===== src/rtl/eth_tx_arb_if.sv =====
// rtl/eth_tx_arb_if.sv - stream channel carrying one frame plus its destination/length sideband
//
// Signals: tdata/tkeep/tvalid/tlast/tuser/tready form the beat handshake;
// remote_addr (48b destination MAC) and tx_size (16b length/type) describe the frame.
// master: the side that produces beats; slave: the side that accepts them.
interface eth_tx_arb_if #(
    parameter int AXIS_DATA_WIDTH = 64
);
    logic [AXIS_DATA_WIDTH-1:0]   tdata;
    logic [AXIS_DATA_WIDTH/8-1:0] tkeep;
    logic                         tvalid;
    logic                         tlast;
    logic                         tuser;
    logic                         tready;
    logic [47:0]                  remote_addr;
    logic [15:0]                  tx_size;

    modport master (
        output tdata, tkeep, tvalid, tlast, tuser, remote_addr, tx_size,
        input  tready
    );

    modport slave (
        input  tdata, tkeep, tvalid, tlast, tuser, remote_addr, tx_size,
        output tready
    );
endinterface


===== src/rtl/eth_tx_arb.sv =====
// rtl/eth_tx_arb.sv - two-source round-robin frame arbiter in front of an Ethernet frame generator
//
// Ports:
//   clk, rstn         single clock, asynchronous active-low reset
//   s0, s1            slave channels from the two frame sources
//   m                 master channel to the frame generator; remote_addr/tx_size are the
//                     values latched when the current frame was granted
//   grant             one-hot active source (01 = s0, 10 = s1), 00 when no frame is granted
//   s0/s1_frm_cnt     completed frames per source, wrapping at 16 bits
// Optional feature: define ETH_TX_ARB_IFG_EN to insert IFG_CYCLES idle (GAP) cycles after
// every frame; without it the arbiter returns straight to IDLE after the last beat.
module eth_tx_arb #(
    parameter int AXIS_DATA_WIDTH = 64,
    parameter int IFG_CYCLES      = 2
) (
    input  logic               clk,
    input  logic               rstn,
    eth_tx_arb_if.slave        s0,
    eth_tx_arb_if.slave        s1,
    eth_tx_arb_if.master       m,
    output logic [1:0]         grant,
    output logic [15:0]        s0_frm_cnt,
    output logic [15:0]        s1_frm_cnt
);

`ifdef ETH_TX_ARB_IFG_EN
    typedef enum logic [1:0] {IDLE = 2'd0, GNT0 = 2'd1, GNT1 = 2'd2, GAP = 2'd3} state_t;
    localparam int GW = (IFG_CYCLES > 1) ? $clog2(IFG_CYCLES) : 1;
`else
    typedef enum logic [1:0] {IDLE = 2'd0, GNT0 = 2'd1, GNT1 = 2'd2} state_t;
`endif

    state_t      state_q, state_d;
    logic        last_q, last_d;        // 1: s1 was granted most recently
    logic [47:0] addr_q, addr_d;
    logic [15:0] size_q, size_d;
    logic [15:0] s0_cnt_q, s0_cnt_d;
    logic [15:0] s1_cnt_q, s1_cnt_d;
`ifdef ETH_TX_ARB_IFG_EN
    logic [GW-1:0] gap_q, gap_d;
`endif

    logic s0_end;
    logic s1_end;

    // The frame ends only when its last beat is actually accepted downstream.
    assign s0_end = (state_q == GNT0) && s0.tvalid && m.tready && s0.tlast;
    assign s1_end = (state_q == GNT1) && s1.tvalid && m.tready && s1.tlast;

    always_ff @(posedge clk or negedge rstn) begin
        if (!rstn) begin
            state_q  <= IDLE;
            last_q   <= 1'b1;
            addr_q   <= '0;
            size_q   <= '0;
            s0_cnt_q <= '0;
            s1_cnt_q <= '0;
`ifdef ETH_TX_ARB_IFG_EN
            gap_q    <= '0;
`endif
        end else begin
            state_q  <= state_d;
            last_q   <= last_d;
            addr_q   <= addr_d;
            size_q   <= size_d;
            s0_cnt_q <= s0_cnt_d;
            s1_cnt_q <= s1_cnt_d;
`ifdef ETH_TX_ARB_IFG_EN
            gap_q    <= gap_d;
`endif
        end
    end

    always_comb begin
        state_d  = state_q;
        last_d   = last_q;
        addr_d   = addr_q;
        size_d   = size_q;
        s0_cnt_d = s0_cnt_q;
        s1_cnt_d = s1_cnt_q;
`ifdef ETH_TX_ARB_IFG_EN
        gap_d    = gap_q;
`endif
        case (state_q)
            IDLE: begin
                // On a tie the source that was not served last wins.
                if (s0.tvalid && (!s1.tvalid || last_q)) begin
                    state_d = GNT0;
                    addr_d  = s0.remote_addr;
                    size_d  = s0.tx_size;
                end else if (s1.tvalid) begin
                    state_d = GNT1;
                    addr_d  = s1.remote_addr;
                    size_d  = s1.tx_size;
                end
            end
            GNT0: begin
                if (s0_end) begin
                    s0_cnt_d = s0_cnt_q + 16'd1;
                    last_d   = 1'b0;
                    state_d  = IDLE;
`ifdef ETH_TX_ARB_IFG_EN
                    if (IFG_CYCLES > 0) state_d = GAP;
`endif
                end
            end
            GNT1: begin
                if (s1_end) begin
                    s1_cnt_d = s1_cnt_q + 16'd1;
                    last_d   = 1'b1;
                    state_d  = IDLE;
`ifdef ETH_TX_ARB_IFG_EN
                    if (IFG_CYCLES > 0) state_d = GAP;
`endif
                end
            end
`ifdef ETH_TX_ARB_IFG_EN
            GAP: begin
                if (gap_q == GW'(IFG_CYCLES - 1)) begin
                    gap_d   = '0;
                    state_d = IDLE;
                end else begin
                    gap_d = gap_q + GW'(1);
                end
            end
`endif
            default: state_d = IDLE;
        endcase
    end

    // Data path is a pure mux: the granted source sees the generator's tready directly.
    always_comb begin
        m.tdata   = '0;
        m.tkeep   = '0;
        m.tvalid  = 1'b0;
        m.tlast   = 1'b0;
        m.tuser   = 1'b0;
        s0.tready = 1'b0;
        s1.tready = 1'b0;
        grant     = 2'b00;
        case (state_q)
            GNT0: begin
                m.tdata   = s0.tdata;
                m.tkeep   = s0.tkeep;
                m.tvalid  = s0.tvalid;
                m.tlast   = s0.tlast;
                m.tuser   = s0.tuser;
                s0.tready = m.tready;
                grant     = 2'b01;
            end
            GNT1: begin
                m.tdata   = s1.tdata;
                m.tkeep   = s1.tkeep;
                m.tvalid  = s1.tvalid;
                m.tlast   = s1.tlast;
                m.tuser   = s1.tuser;
                s1.tready = m.tready;
                grant     = 2'b10;
            end
            default: ;
        endcase
    end

    assign m.remote_addr = addr_q;
    assign m.tx_size     = size_q;
    assign s0_frm_cnt    = s0_cnt_q;
    assign s1_frm_cnt    = s1_cnt_q;

endmodule


===== src/flat_wrapper.sv =====
// flat-port wrapper written by rule: the top's interface ports become plain ports
module eth_tx_arb_flat 
#(
    parameter int AXIS_DATA_WIDTH = 64,
    parameter int IFG_CYCLES      = 2
)
  (clk, rstn, grant, s0_frm_cnt, s1_frm_cnt, s0_tdata, s0_tkeep, s0_tvalid, s0_tlast, s0_tuser, s0_remote_addr, s0_tx_size, s0_tready, s1_tdata, s1_tkeep, s1_tvalid, s1_tlast, s1_tuser, s1_remote_addr, s1_tx_size, s1_tready, m_tdata, m_tkeep, m_tvalid, m_tlast, m_tuser, m_remote_addr, m_tx_size, m_tready);
  eth_tx_arb_if #(.AXIS_DATA_WIDTH(AXIS_DATA_WIDTH)) s0_i ();
  eth_tx_arb_if #(.AXIS_DATA_WIDTH(AXIS_DATA_WIDTH)) s1_i ();
  eth_tx_arb_if #(.AXIS_DATA_WIDTH(AXIS_DATA_WIDTH)) m_i ();
  input  logic clk;
  input  logic rstn;
  output logic [1:0] grant;
  output logic [15:0] s0_frm_cnt;
  output logic [15:0] s1_frm_cnt;
  input wire logic [$bits(s0_i.tdata)-1:0] s0_tdata;
  input wire logic [$bits(s0_i.tkeep)-1:0] s0_tkeep;
  input wire logic [$bits(s0_i.tvalid)-1:0] s0_tvalid;
  input wire logic [$bits(s0_i.tlast)-1:0] s0_tlast;
  input wire logic [$bits(s0_i.tuser)-1:0] s0_tuser;
  input wire logic [$bits(s0_i.remote_addr)-1:0] s0_remote_addr;
  input wire logic [$bits(s0_i.tx_size)-1:0] s0_tx_size;
  output wire logic [$bits(s0_i.tready)-1:0] s0_tready;
  input wire logic [$bits(s1_i.tdata)-1:0] s1_tdata;
  input wire logic [$bits(s1_i.tkeep)-1:0] s1_tkeep;
  input wire logic [$bits(s1_i.tvalid)-1:0] s1_tvalid;
  input wire logic [$bits(s1_i.tlast)-1:0] s1_tlast;
  input wire logic [$bits(s1_i.tuser)-1:0] s1_tuser;
  input wire logic [$bits(s1_i.remote_addr)-1:0] s1_remote_addr;
  input wire logic [$bits(s1_i.tx_size)-1:0] s1_tx_size;
  output wire logic [$bits(s1_i.tready)-1:0] s1_tready;
  output wire logic [$bits(m_i.tdata)-1:0] m_tdata;
  output wire logic [$bits(m_i.tkeep)-1:0] m_tkeep;
  output wire logic [$bits(m_i.tvalid)-1:0] m_tvalid;
  output wire logic [$bits(m_i.tlast)-1:0] m_tlast;
  output wire logic [$bits(m_i.tuser)-1:0] m_tuser;
  output wire logic [$bits(m_i.remote_addr)-1:0] m_remote_addr;
  output wire logic [$bits(m_i.tx_size)-1:0] m_tx_size;
  input wire logic [$bits(m_i.tready)-1:0] m_tready;
  assign s0_i.tdata = s0_tdata;
  assign s0_i.tkeep = s0_tkeep;
  assign s0_i.tvalid = s0_tvalid;
  assign s0_i.tlast = s0_tlast;
  assign s0_i.tuser = s0_tuser;
  assign s0_i.remote_addr = s0_remote_addr;
  assign s0_i.tx_size = s0_tx_size;
  assign s0_tready = s0_i.tready;
  assign s1_i.tdata = s1_tdata;
  assign s1_i.tkeep = s1_tkeep;
  assign s1_i.tvalid = s1_tvalid;
  assign s1_i.tlast = s1_tlast;
  assign s1_i.tuser = s1_tuser;
  assign s1_i.remote_addr = s1_remote_addr;
  assign s1_i.tx_size = s1_tx_size;
  assign s1_tready = s1_i.tready;
  assign m_tdata = m_i.tdata;
  assign m_tkeep = m_i.tkeep;
  assign m_tvalid = m_i.tvalid;
  assign m_tlast = m_i.tlast;
  assign m_tuser = m_i.tuser;
  assign m_remote_addr = m_i.remote_addr;
  assign m_tx_size = m_i.tx_size;
  assign m_i.tready = m_tready;
  eth_tx_arb #(.AXIS_DATA_WIDTH(AXIS_DATA_WIDTH), .IFG_CYCLES(IFG_CYCLES)) u_core (.clk(clk), .rstn(rstn), .s0(s0_i), .s1(s1_i), .m(m_i), .grant(grant), .s0_frm_cnt(s0_frm_cnt), .s1_frm_cnt(s1_frm_cnt));
endmodule

===== config.mk =====
export PLATFORM = ihp-sg13g2
export DESIGN_NAME = eth_tx_arb_flat
export DESIGN_NICKNAME = d
export VERILOG_FILES = /design/src/rtl/eth_tx_arb_if.sv /design/src/rtl/eth_tx_arb.sv /design/src/flat_wrapper.sv
export SDC_FILE = /design/constraint.sdc
export NUM_CORES = 1
export LEC_CHECK = 0
export BUFFER_PORTS_ARGS = -buffer_cell sg13g2_buf_4
export CORE_MARGIN = 20
export CORE_UTILIZATION = 46
export CTS_BUF_LIST = sg13g2_buf_8
export DETAILED_ROUTE_END_ITERATION = 10
export PLACE_DENSITY_LB_ADDON = 0.15
export SLEW_MARGIN = 10
export SYNTH_ARGS = -nofsm -noshare
export SYNTH_HDL_FRONTEND = slang
export SYNTH_SLANG_ARGS = --single-unit

===== constraint.sdc =====
create_clock -name clk -period 2.4 [get_ports clk]
set_input_delay 0.36 -clock clk [delete_from_list [all_inputs] [get_ports clk]]
set_output_delay 0.36 -clock clk [all_outputs]
set_load 0.05 [all_outputs]

**Word level (Yosys, flattened, before mapping)**

Index checks and enable logic that the tools add are counted.

- Logic and storage cells: 50
- Bits in registers: 99
- Output and inout bits: 175
- Bits of input ports: 281

- Add/subtract/negate cells: 2
- Mux-type cells: 20
- Equal/unequal tests: 5
- Reduce and logical (&&, ||, !) cells: 17

Operators with widths:

| cell | number |
|---|---|
| one-hot mux 64 bit (2 select lines) | 1 |
| 2-to-1 mux 48 bit | 2 |
| adder 16 x 1 -> 16 bit (second input constant) | 2 |
| 2-to-1 mux 16 bit | 2 |
| one-hot mux 8 bit (2 select lines) | 1 |
| 2-to-1 mux 2 bit | 4 |
| one-hot mux 1 bit (2 select lines) | 4 |
| logical AND 1 bit | 7 |
| one-hot mux 2 bit (3 select lines) | 1 |
| AND reduction 2 bit | 3 |
| AND reduction 3 bit | 2 |
| 2-to-1 mux 1 bit | 4 |
| inequality test 2 x 1 -> 1 bit (second input constant) | 2 |
| one-hot mux 2 bit (2 select lines) | 1 |
| nonzero test 2 bit | 2 |
| inequality test 3 x 2 -> 1 bit (second input constant) | 1 |
| == test 2 x 1 -> 1 bit (second input constant) | 1 |
| == test 2 bit (second input constant) | 1 |
| zero test 2 bit | 1 |
| zero test 1 bit | 1 |
| logical OR 1 bit | 1 |

**Longest topological paths before layout**

Gate-level depths: netlist of run 1.

- Depth in word-level cells: 6
- Gate-level depth with buffers: 7
- Gate-level depth less buffers: 4

**Worst setup path after synthesis of run 1**

OpenSTA, ideal clock, no wires.

- Path type: register to output
- Start: reg u_core.state_q[1]
- End: out m_tkeep[0]
- Required time: 2.040 ns
- Cell stages (with the launch flop): 7
- Setup slack: 1.030 ns
- Buffers on the path: 2
- Data arrival time: 1.010 ns
- Cell sequence: dfrbpq_1 > nand2b_1 > buf_1 > inv_1 > buf_1 > a22oi_1 > inv_1

- Cells in the longest elaborated chain, start to end: 2
- Elaborated cells on any way between the ends: 3
- Classes of those cells: eq/ne (2); mux (1)

Ends and longest elaborated chain:

| item | line | source |
|---|---|---|
| start: declaration | eth_tx_arb.sv:33 | `state_t state_q, state_d;` |
| start signal: assignment | eth_tx_arb.sv:62 | `state_q <= state_d;` |
| == test 2 bit or == test 2 x 1 -> 1 bit (tied branches) | eth_tx_arb.sv:141 | `case (state_q)` |
| one-hot mux 8 bit (2 select lines) (*) | eth_tx_arb.sv:141 |  |
| end: declaration | flat_wrapper.sv:33 | `output wire logic [$bits(m_i.tkeep)-1:0] m_tkeep;` |

Mark *: on every way between the ends. The rest lies on a longest branch, timed or not.

**Final worst setup path of run 1**

- Start: reg u_core.state_q[1]
- End: out m_tdata[17]

- Cells in the longest elaborated chain, start to end: 2
- Elaborated cells on any way between the ends: 3
- Classes of those cells: eq/ne (2); mux (1)

Ends and longest elaborated chain:

| item | line | source |
|---|---|---|
| == test 2 bit or == test 2 x 1 -> 1 bit (tied branches) | eth_tx_arb.sv:141 |  |
| one-hot mux 64 bit (2 select lines) (*) | eth_tx_arb.sv:141 |  |
| end: declaration | flat_wrapper.sv:32 | `output wire logic [$bits(m_i.tdata)-1:0] m_tdata;` |

Marked as above.

==> run_results.csv, run 1 <==
group,metric,value,unit
synthesis,yosysWarningCount,1,
timing,drv_fanout,1,
cells_and_area,finalNonFillerCells,1175,
synthesis,synth_area_per_cell,14.7,um2
status,violations,"max-fanout violations",
synthesis,ys_seq_area_share,50.4,%
placed_design,place_congestion,0.758,
global_route,grt_usage,15.6,%
worst_setup_path,crit_required,2.04,ns
worst_setup_path,cp_max_fo,8,
power,cellPowerDensity,557,nW/um2
floorplan,chipWidth,185,um
cts,cts_sinks,99,
synthesis,yosys.area_share.simple,27.7,%
cts,ctsResizeCount,0,
cts,path_clk_slew,0.03,ns
timing,hold_slack,0.283,ns
synthesis,yosysTopAreaCellShare,50.4,%
global_route,grt_max_degree,17,
placed_design,placed_cells,1145,
flow_run,max-cap-violations,0,
route,vias,6514,
timing,grt_setup_unrepaired,"false",
synthesis,synth_mux_area_share,0,%
worst_setup_path,crit_slowest_cell,"dfrbpq_1",
global_route,grt_pass1_vias,6661,
floorplan,initial_core_util,47.7,%
global_route,grt_pass1_wl,56200,um
power,power_leakage,383,nW
cts,cts_hold_buf,0,
cells_and_area,fin_nets,1445,
timing,period_minus_slack,1.91,ns
cts,clkLatencyLatePin,0.23,ns
synthesis,syn-cell-area,9630,um2
timing,clock.fmax,0.524,GHz
synthesis,yosysTopAreaCell,"dfrbpq_1",
placed_design,io_buffers,455,
synthesis,yosys-top-cells-count,"nand3_1 (141), nand2_1 (139), dfrbpq_1 (99), inv_1 (79), a22oi_1 (75)",
worst_setup_path,worstPathCellList,"nand2b_1, inv_1, buf_1, buf_1, buf_1, a22oi_1, inv_1, buf_4",
cells_and_area,n_antenna_cell,0,
route,ant_nets,0,
route,drc,0,
timing,finalClockSkew,0.00571,ns
worst_setup_path,worstSetupPathType,"flip-flop to primary output",
timing,tightest_slew,0.343,ns
power,ir_drop,0.00931,V
synthesis,syn_inst,655,
route,wire_per_inst,34.3,um
floorplan,core_area,20200,um2
timing,setup_viol,0,
global_route,overflow,0,
cts,cts_max_path_buffers,2,
floorplan,die_h,185,um
synthesis,synth_cell_types,20,
timing,min_period_over_period,79.6,%
floorplan,num_rows,37,
floorplan,io_pins,456,
cts,htreeDepth,4,
synthesis,synth_comb_area_leader,"simple AND/OR/NAND/NOR gates",
synthesis,synth_area_leaders,"dfrbpq_1 (50%), nand3_1 (13%), nand2_1 (10%), a22oi_1 (8.4%), inv_1 (4.5%)",
route,drt-total-wl,40300,um
cts,ctsRootBufferMaster,"buf_8",
synthesis,synthXorXnorAreaFrac,4.82,%
synthesis,yosysMostFrequentCell,"nand3_1",
cells_and_area,final_layout_size_suffix_gt1_share,40.7,%
timing,final_hold_viol_count,0,
worst_setup_path,critical_path.top_delay_family,"buffers and inverters",
timing,max_slew_margin,86.3,%
worst_setup_path,crit_path_start_kind,"flip-flop",
route,first_iter_violations,410,
worst_hold_path,hold_path_class,"flip-flop to flip-flop",
cells_and_area,synthToLayoutAreaGrowth,76.1,%
synthesis,syn-num-nets,936,
floorplan,dieArea,34100,um2
timing,final_max_slew_viol_count,0,
worst_setup_path,cp.arrival,1.55,ns
worst_setup_path,endpoint_kind,"primary output",
floorplan,num_tap_cells,0,
global_route,antenna_found_initial,0,
synthesis,yosys_register_bits,99,
timing,fin_setup_tns,0,ns
cts,cts_tree,"done",
cts,cts_setup_buffers,0,
placed_design,dp_hpwl,34700,um
worst_setup_path,critical_path.most_common_cell,"buf_1",
synthesis,ys.flop_type,"dfrbpq_1",
route,drtPass1Iterations,5,
status,status,"finished, violations left",
cts,cts_buffers,17,
worst_setup_path,path_buf_inv,6,
worst_setup_path,cpPeakStageDelay,0.19,ns
worst_setup_path,r2r_setup_slack,0.92,ns
route,viasPerCell,5.54,
synthesis,synth_compound_area_share,8.71,%
-- area by class of cell --
type                            instances  area (um2)
Inverter                               79         430
Fill cell                             758        3240
Clock inverter                         13        70.8
Multi-Input combinational cell        425        3970
Timing Repair Buffer                  542        7240
Sequential cell                        99        4850
Clock buffer                           17         401
-- flip-flops by register name, summed over array words and instances, names as in the netlist --
signal                count
u_core.s1_frm_cnt        16
u_core.state_q            2
u_core.m.tx_size         16
u_core.last_q             1
u_core.s0_frm_cnt        16
u_core.m.remote_addr     48
-- layout by cell type, fill, tap and decap left out --
cell type  instances
and3_1             3
buf_4            455
buf_1             83
a22oi_1           75
nand3b_1           1
xnor2_1           26
and4_1             1
nor3_1             2
nor2_1             7
buf_8             17
buf_2              4
and2_1             5
a21o_1             2
nand3_1          141
xor2_1             6
nand2_1          139
inv_1             92
dfrbpq_1          99
nor4_2             2
nand2b_1           2
nand4_1            9
nor2b_1            4
-- metal layers --
metal | global-route usage [%] | vias to the layer above | wire length (um)
Metal1 | - | 3310 | -
Metal2 | 38.4 | 2987 | 19700
Metal3 | 25.0 | 215 | 18800
Metal4 | 0.717 | 2 | 1770
Metal5 | 0 | - | 17
-- power breakdown --
part,switching [mW],internal [mW]
Combinational,3.34,1.85
Clock,0.410,0.533
Sequential,0.251,3.07
-- worst paths after layout --
path / to / cells after the start / start
max in group asynchronous: u_core.m.remote_addr[17] / 4 / rstn
worst min-delay path: u_core.s0_frm_cnt[15] / 1 / u_core.s0_frm_cnt[15]
min in group asynchronous: u_core.s0_frm_cnt[11] / 1 / rstn
worst max-delay path: m_tdata[17] / 8 / u_core.state_q[1]
worst min register to register: u_core.s0_frm_cnt[15] / 1 / u_core.s0_frm_cnt[15]
worst max register to register: u_core.m.remote_addr[12] / 7 / u_core.state_q[1]
-- per-stage QoR --
stage	worst slack [ns]	area (um2)	total power, mW	util (%)
after floorplan	1.03	9630	6.28	-
after detailed placement	0.741	16500	8.50	81.6
after global placement	0.820	16500	8.42	81.6
after CTS	0.470	17000	9.47	84.0
final	0.490	17000	9.45	84.0
after global routing	0.342	17000	9.85	84.0
-- logic make-up (layout without fill, tap and decap cells) --
kind of cell / Yosys count / after routing
XOR/XNOR: 32 / 32
buffers and inverters: 131 / 651
AO/OA/AOI/OAI: 77 / 77
AND/OR/NAND/NOR: 316 / 316
flip-flops: 99 / 99
No activity file was read; power rests on OpenSTA's default activity.
==> run 2, diff against run 1 <==
--- a/config.mk
+++ b/config.mk
@@ -7,7 +7,7 @@
 export LEC_CHECK = 0
 export BUFFER_PORTS_ARGS = -buffer_cell sg13g2_buf_4
 export CORE_MARGIN = 20
-export CORE_UTILIZATION = 46
+export CORE_UTILIZATION = 39
 export CTS_BUF_LIST = sg13g2_buf_8
 export DETAILED_ROUTE_END_ITERATION = 10
 export PLACE_DENSITY_LB_ADDON = 0.15
==> constraint.sdc (replaced) <==
create_clock -name clk -period 1.7 [get_ports clk]
set_input_delay 0.255 -clock clk [delete_from_list [all_inputs] [get_ports clk]]
set_output_delay 0.255 -clock clk [all_outputs]
set_load 0.05 [all_outputs]
==> run_results.csv, run 2 (synthesis results as in run 1) <==
group,metric,value,unit
status,status,"finished, violations left",
status,violations,"max-fanout violations",
timing,final_hold_viol_count,0,
worst_setup_path,critical_path.reg2reg.startpoint,"u_core.state_q[0]",
floorplan,io_pins,456,
global_route,grt-busiest-layer,"Metal2",
timing,drv_fanout,1,
timing,clock.fmax,0.631,GHz
floorplan,num_tap_cells,0,
power,cellPowerDensity,781,nW/um2
timing,tightest_slew,0.359,ns
worst_setup_path,r2r_end,"u_core.s1_frm_cnt[10]",
global_route,grt_pass1_wl,53800,um
worst_setup_path,rr_worst_depth,5,
cts,clkLatencyLatePin,0.23,ns
route,wire_per_inst,32.3,um
worst_hold_path,worstHoldPathCells,3,
worst_hold_path,hp-start,"s0_remote_addr[24]",
cts,path_clk_slew,0.03,ns
route,wl_metal4,601,um
timing,max_slew_margin,85.7,%
power,seq_power_share,34.9,%
cts,cts_setup_buffers,0,
floorplan,chipWidth,197,um
route,first_iter_violations,360,
floorplan,initial_core_util,40.6,%
cells_and_area,fillers,1132,
global_route,grt_use_metal4,0.240,%
global_route,gr-usage-metal2,28.8,%
cells_and_area,finalNonFillerCells,1182,
global_route,metal3_usage,22.9,%
global_route,grt_pass1_vias,6549,
cts,cts_tree,"done",
placed_design,dp_hpwl,33800,um
floorplan,core_area,23700,um2
flow_run,max-cap-violations,0,
cells_and_area,layout_commonest_cell,"buf_4",
timing,period_minus_slack,1.58,ns
timing,setup_viol,0,
route,viasPerCell,5.26,
cts,ctsRootBufferMaster,"buf_8",
global_route,antenna_found_initial,0,
global_route,grt_max_degree,17,
timing,min_period_over_period,93.2,%
worst_setup_path,endpoint_kind,"primary output",
power,power_leakage,583,nW
global_route,overflow,0,
cells_and_area,synthToLayoutAreaGrowth,77.1,%
global_route,grt_usage,12.8,%
worst_setup_path,r2r_setup_slack,0.39,ns
route,wl_metal2,18100,um
power,swShare,41.9,%
route,ant_nets,0,
route,drt-total-wl,38200,um
placed_design,io_buffers,455,
worst_setup_path,crit_path_start_kind,"flip-flop",
placed_design,place_congestion,0.735,
cells_and_area,final_layout_size_suffix_gt1_share,41.2,%
placed_design,pre_cts_slack,0.254,ns
worst_setup_path,crit_required,1.44,ns
route,metal3_length,19400,um
route,vias,6219,
power,internal_power,7.74,mW
cells_and_area,fin_nets,1452,
cells_and_area,n_antenna_cell,0,
timing,grt_setup_unrepaired,"false",
cts,cts_sinks,99,
timing,final_max_slew_viol_count,0,
cts,cts_buffers,17,
cells_and_area,final_cell_mix,"buf_4 (455), nand3_1 (141), nand2_1 (139)",
power,ir_drop,0.0143,V
worst_setup_path,worstSetupPathType,"flip-flop to primary output",
power,netSwitchingPower,5.59,mW
floorplan,dieArea,38900,um2
power,clockPowerShare,10.0,%
worst_hold_path,hold_path_class,"primary input to flip-flop",
worst_setup_path,cp.arrival,1.33,ns
cells_and_area,largest_reg_flops,48,
route,drc,0,
timing,fin_ws,0.116,ns
floorplan,die_h,197,um
route,drtPass1Iterations,4,
placed_design,placed_cells,1152,
cts,htreeDepth,4,
timing,finalClockSkew,0.00293,ns
worst_hold_path,min_to,"u_core.m.remote_addr[24]",
floorplan,num_rows,40,
worst_setup_path,cp_max_fo,8,
timing,fin_setup_tns,0,ns
power,comb_power_share,55.1,%
cts,cts_max_path_buffers,2,
## run 2: changes by cell type in the layout (fill, tap and decap cells not counted), sizes merged
| cell | before | now |
|---|---|---|
| buf | 559 | 566 |
## run 2: worst max path at each step
stage / slack [ns] / depth (start not counted) / to / from
3_5_place_dp: 0.25 / 6 / m_tdata[8] / u_core.state_q[1]
6_report: 0.12 / 7 / m_tdata[53] / u_core.state_q[0]
4_1_cts: 0.02 / 7 / m_tdata[14] / u_core.state_q[0]
3_3_place_gp: 0.30 / 6 / m_tdata[26] / u_core.state_q[1]
5_1_grt: 0.002 / 6 / m_tdata[17] / u_core.state_q[1]
2_1_floorplan: 0.43 / 5 / u_core.s0_frm_cnt[10] / u_core.s0_frm_cnt[0]
## run 2: routing by layer
metal	up-vias	share of wire, %
Metal1	3320	-
Metal3	89	51
Metal4	2	1.6
Metal2	2808	47
Metal5	-	0.029
## run 2: stage by stage
step	area (um2)	total power, mW	util (%)	hold WS [ns]
6_report	17100	13.3	71.9	0.210
5_1_grt	17100	13.9	71.9	0.194
4_1_cts	17100	13.4	71.9	0.197
3_5_place_dp	16600	12.0	69.9	0.281
3_3_place_gp	16600	12.0	69.9	0.277
2_1_floorplan	9630	8.86	-	0.282
## run 2: worst max-delay path: stages (launching register included)
cell      delay, ns
dfrbpq_1       0.21
nand2b_1       0.16
inv_2          0.11
buf_2          0.15
buf_1          0.18
a22oi_1        0.11
inv_1          0.05
buf_4          0.13
## run 2: power by group through the flow
stage          combinational (mW)  clock, mW  sequential (mW)
2_1_floorplan                2.95          0             5.92
3_3_place_gp                 7.30          0             4.66
3_5_place_dp                 7.35          0             4.69
4_1_cts                      7.38       1.35             4.65
5_1_grt                      7.77       1.44             4.71
6_report                     7.34       1.33             4.65
## run 2: cell type report
| cell class | count | area [um2] | area share (%) |
|---|---|---|---|
| sequential | 99 | 4850 | 28.4 |
| inverter | 79 | 432 | 2.53 |
| clock inverter | 13 | 70.8 | 0.415 |
| clock buffer | 17 | 401 | 2.35 |
| timing repair buffer | 549 | 7340 | 43.0 |
| multi-input combinational | 425 | 3970 | 23.3 |
## run 2: timing repair
| action | CTS | global route |
|---|---|---|
| endpoints found under the setup margin | 7 | 32 |
| gates resized for setup | 1 | 3 |
| hold buffers | 0 | 0 |
| cloned | 0 | 0 |
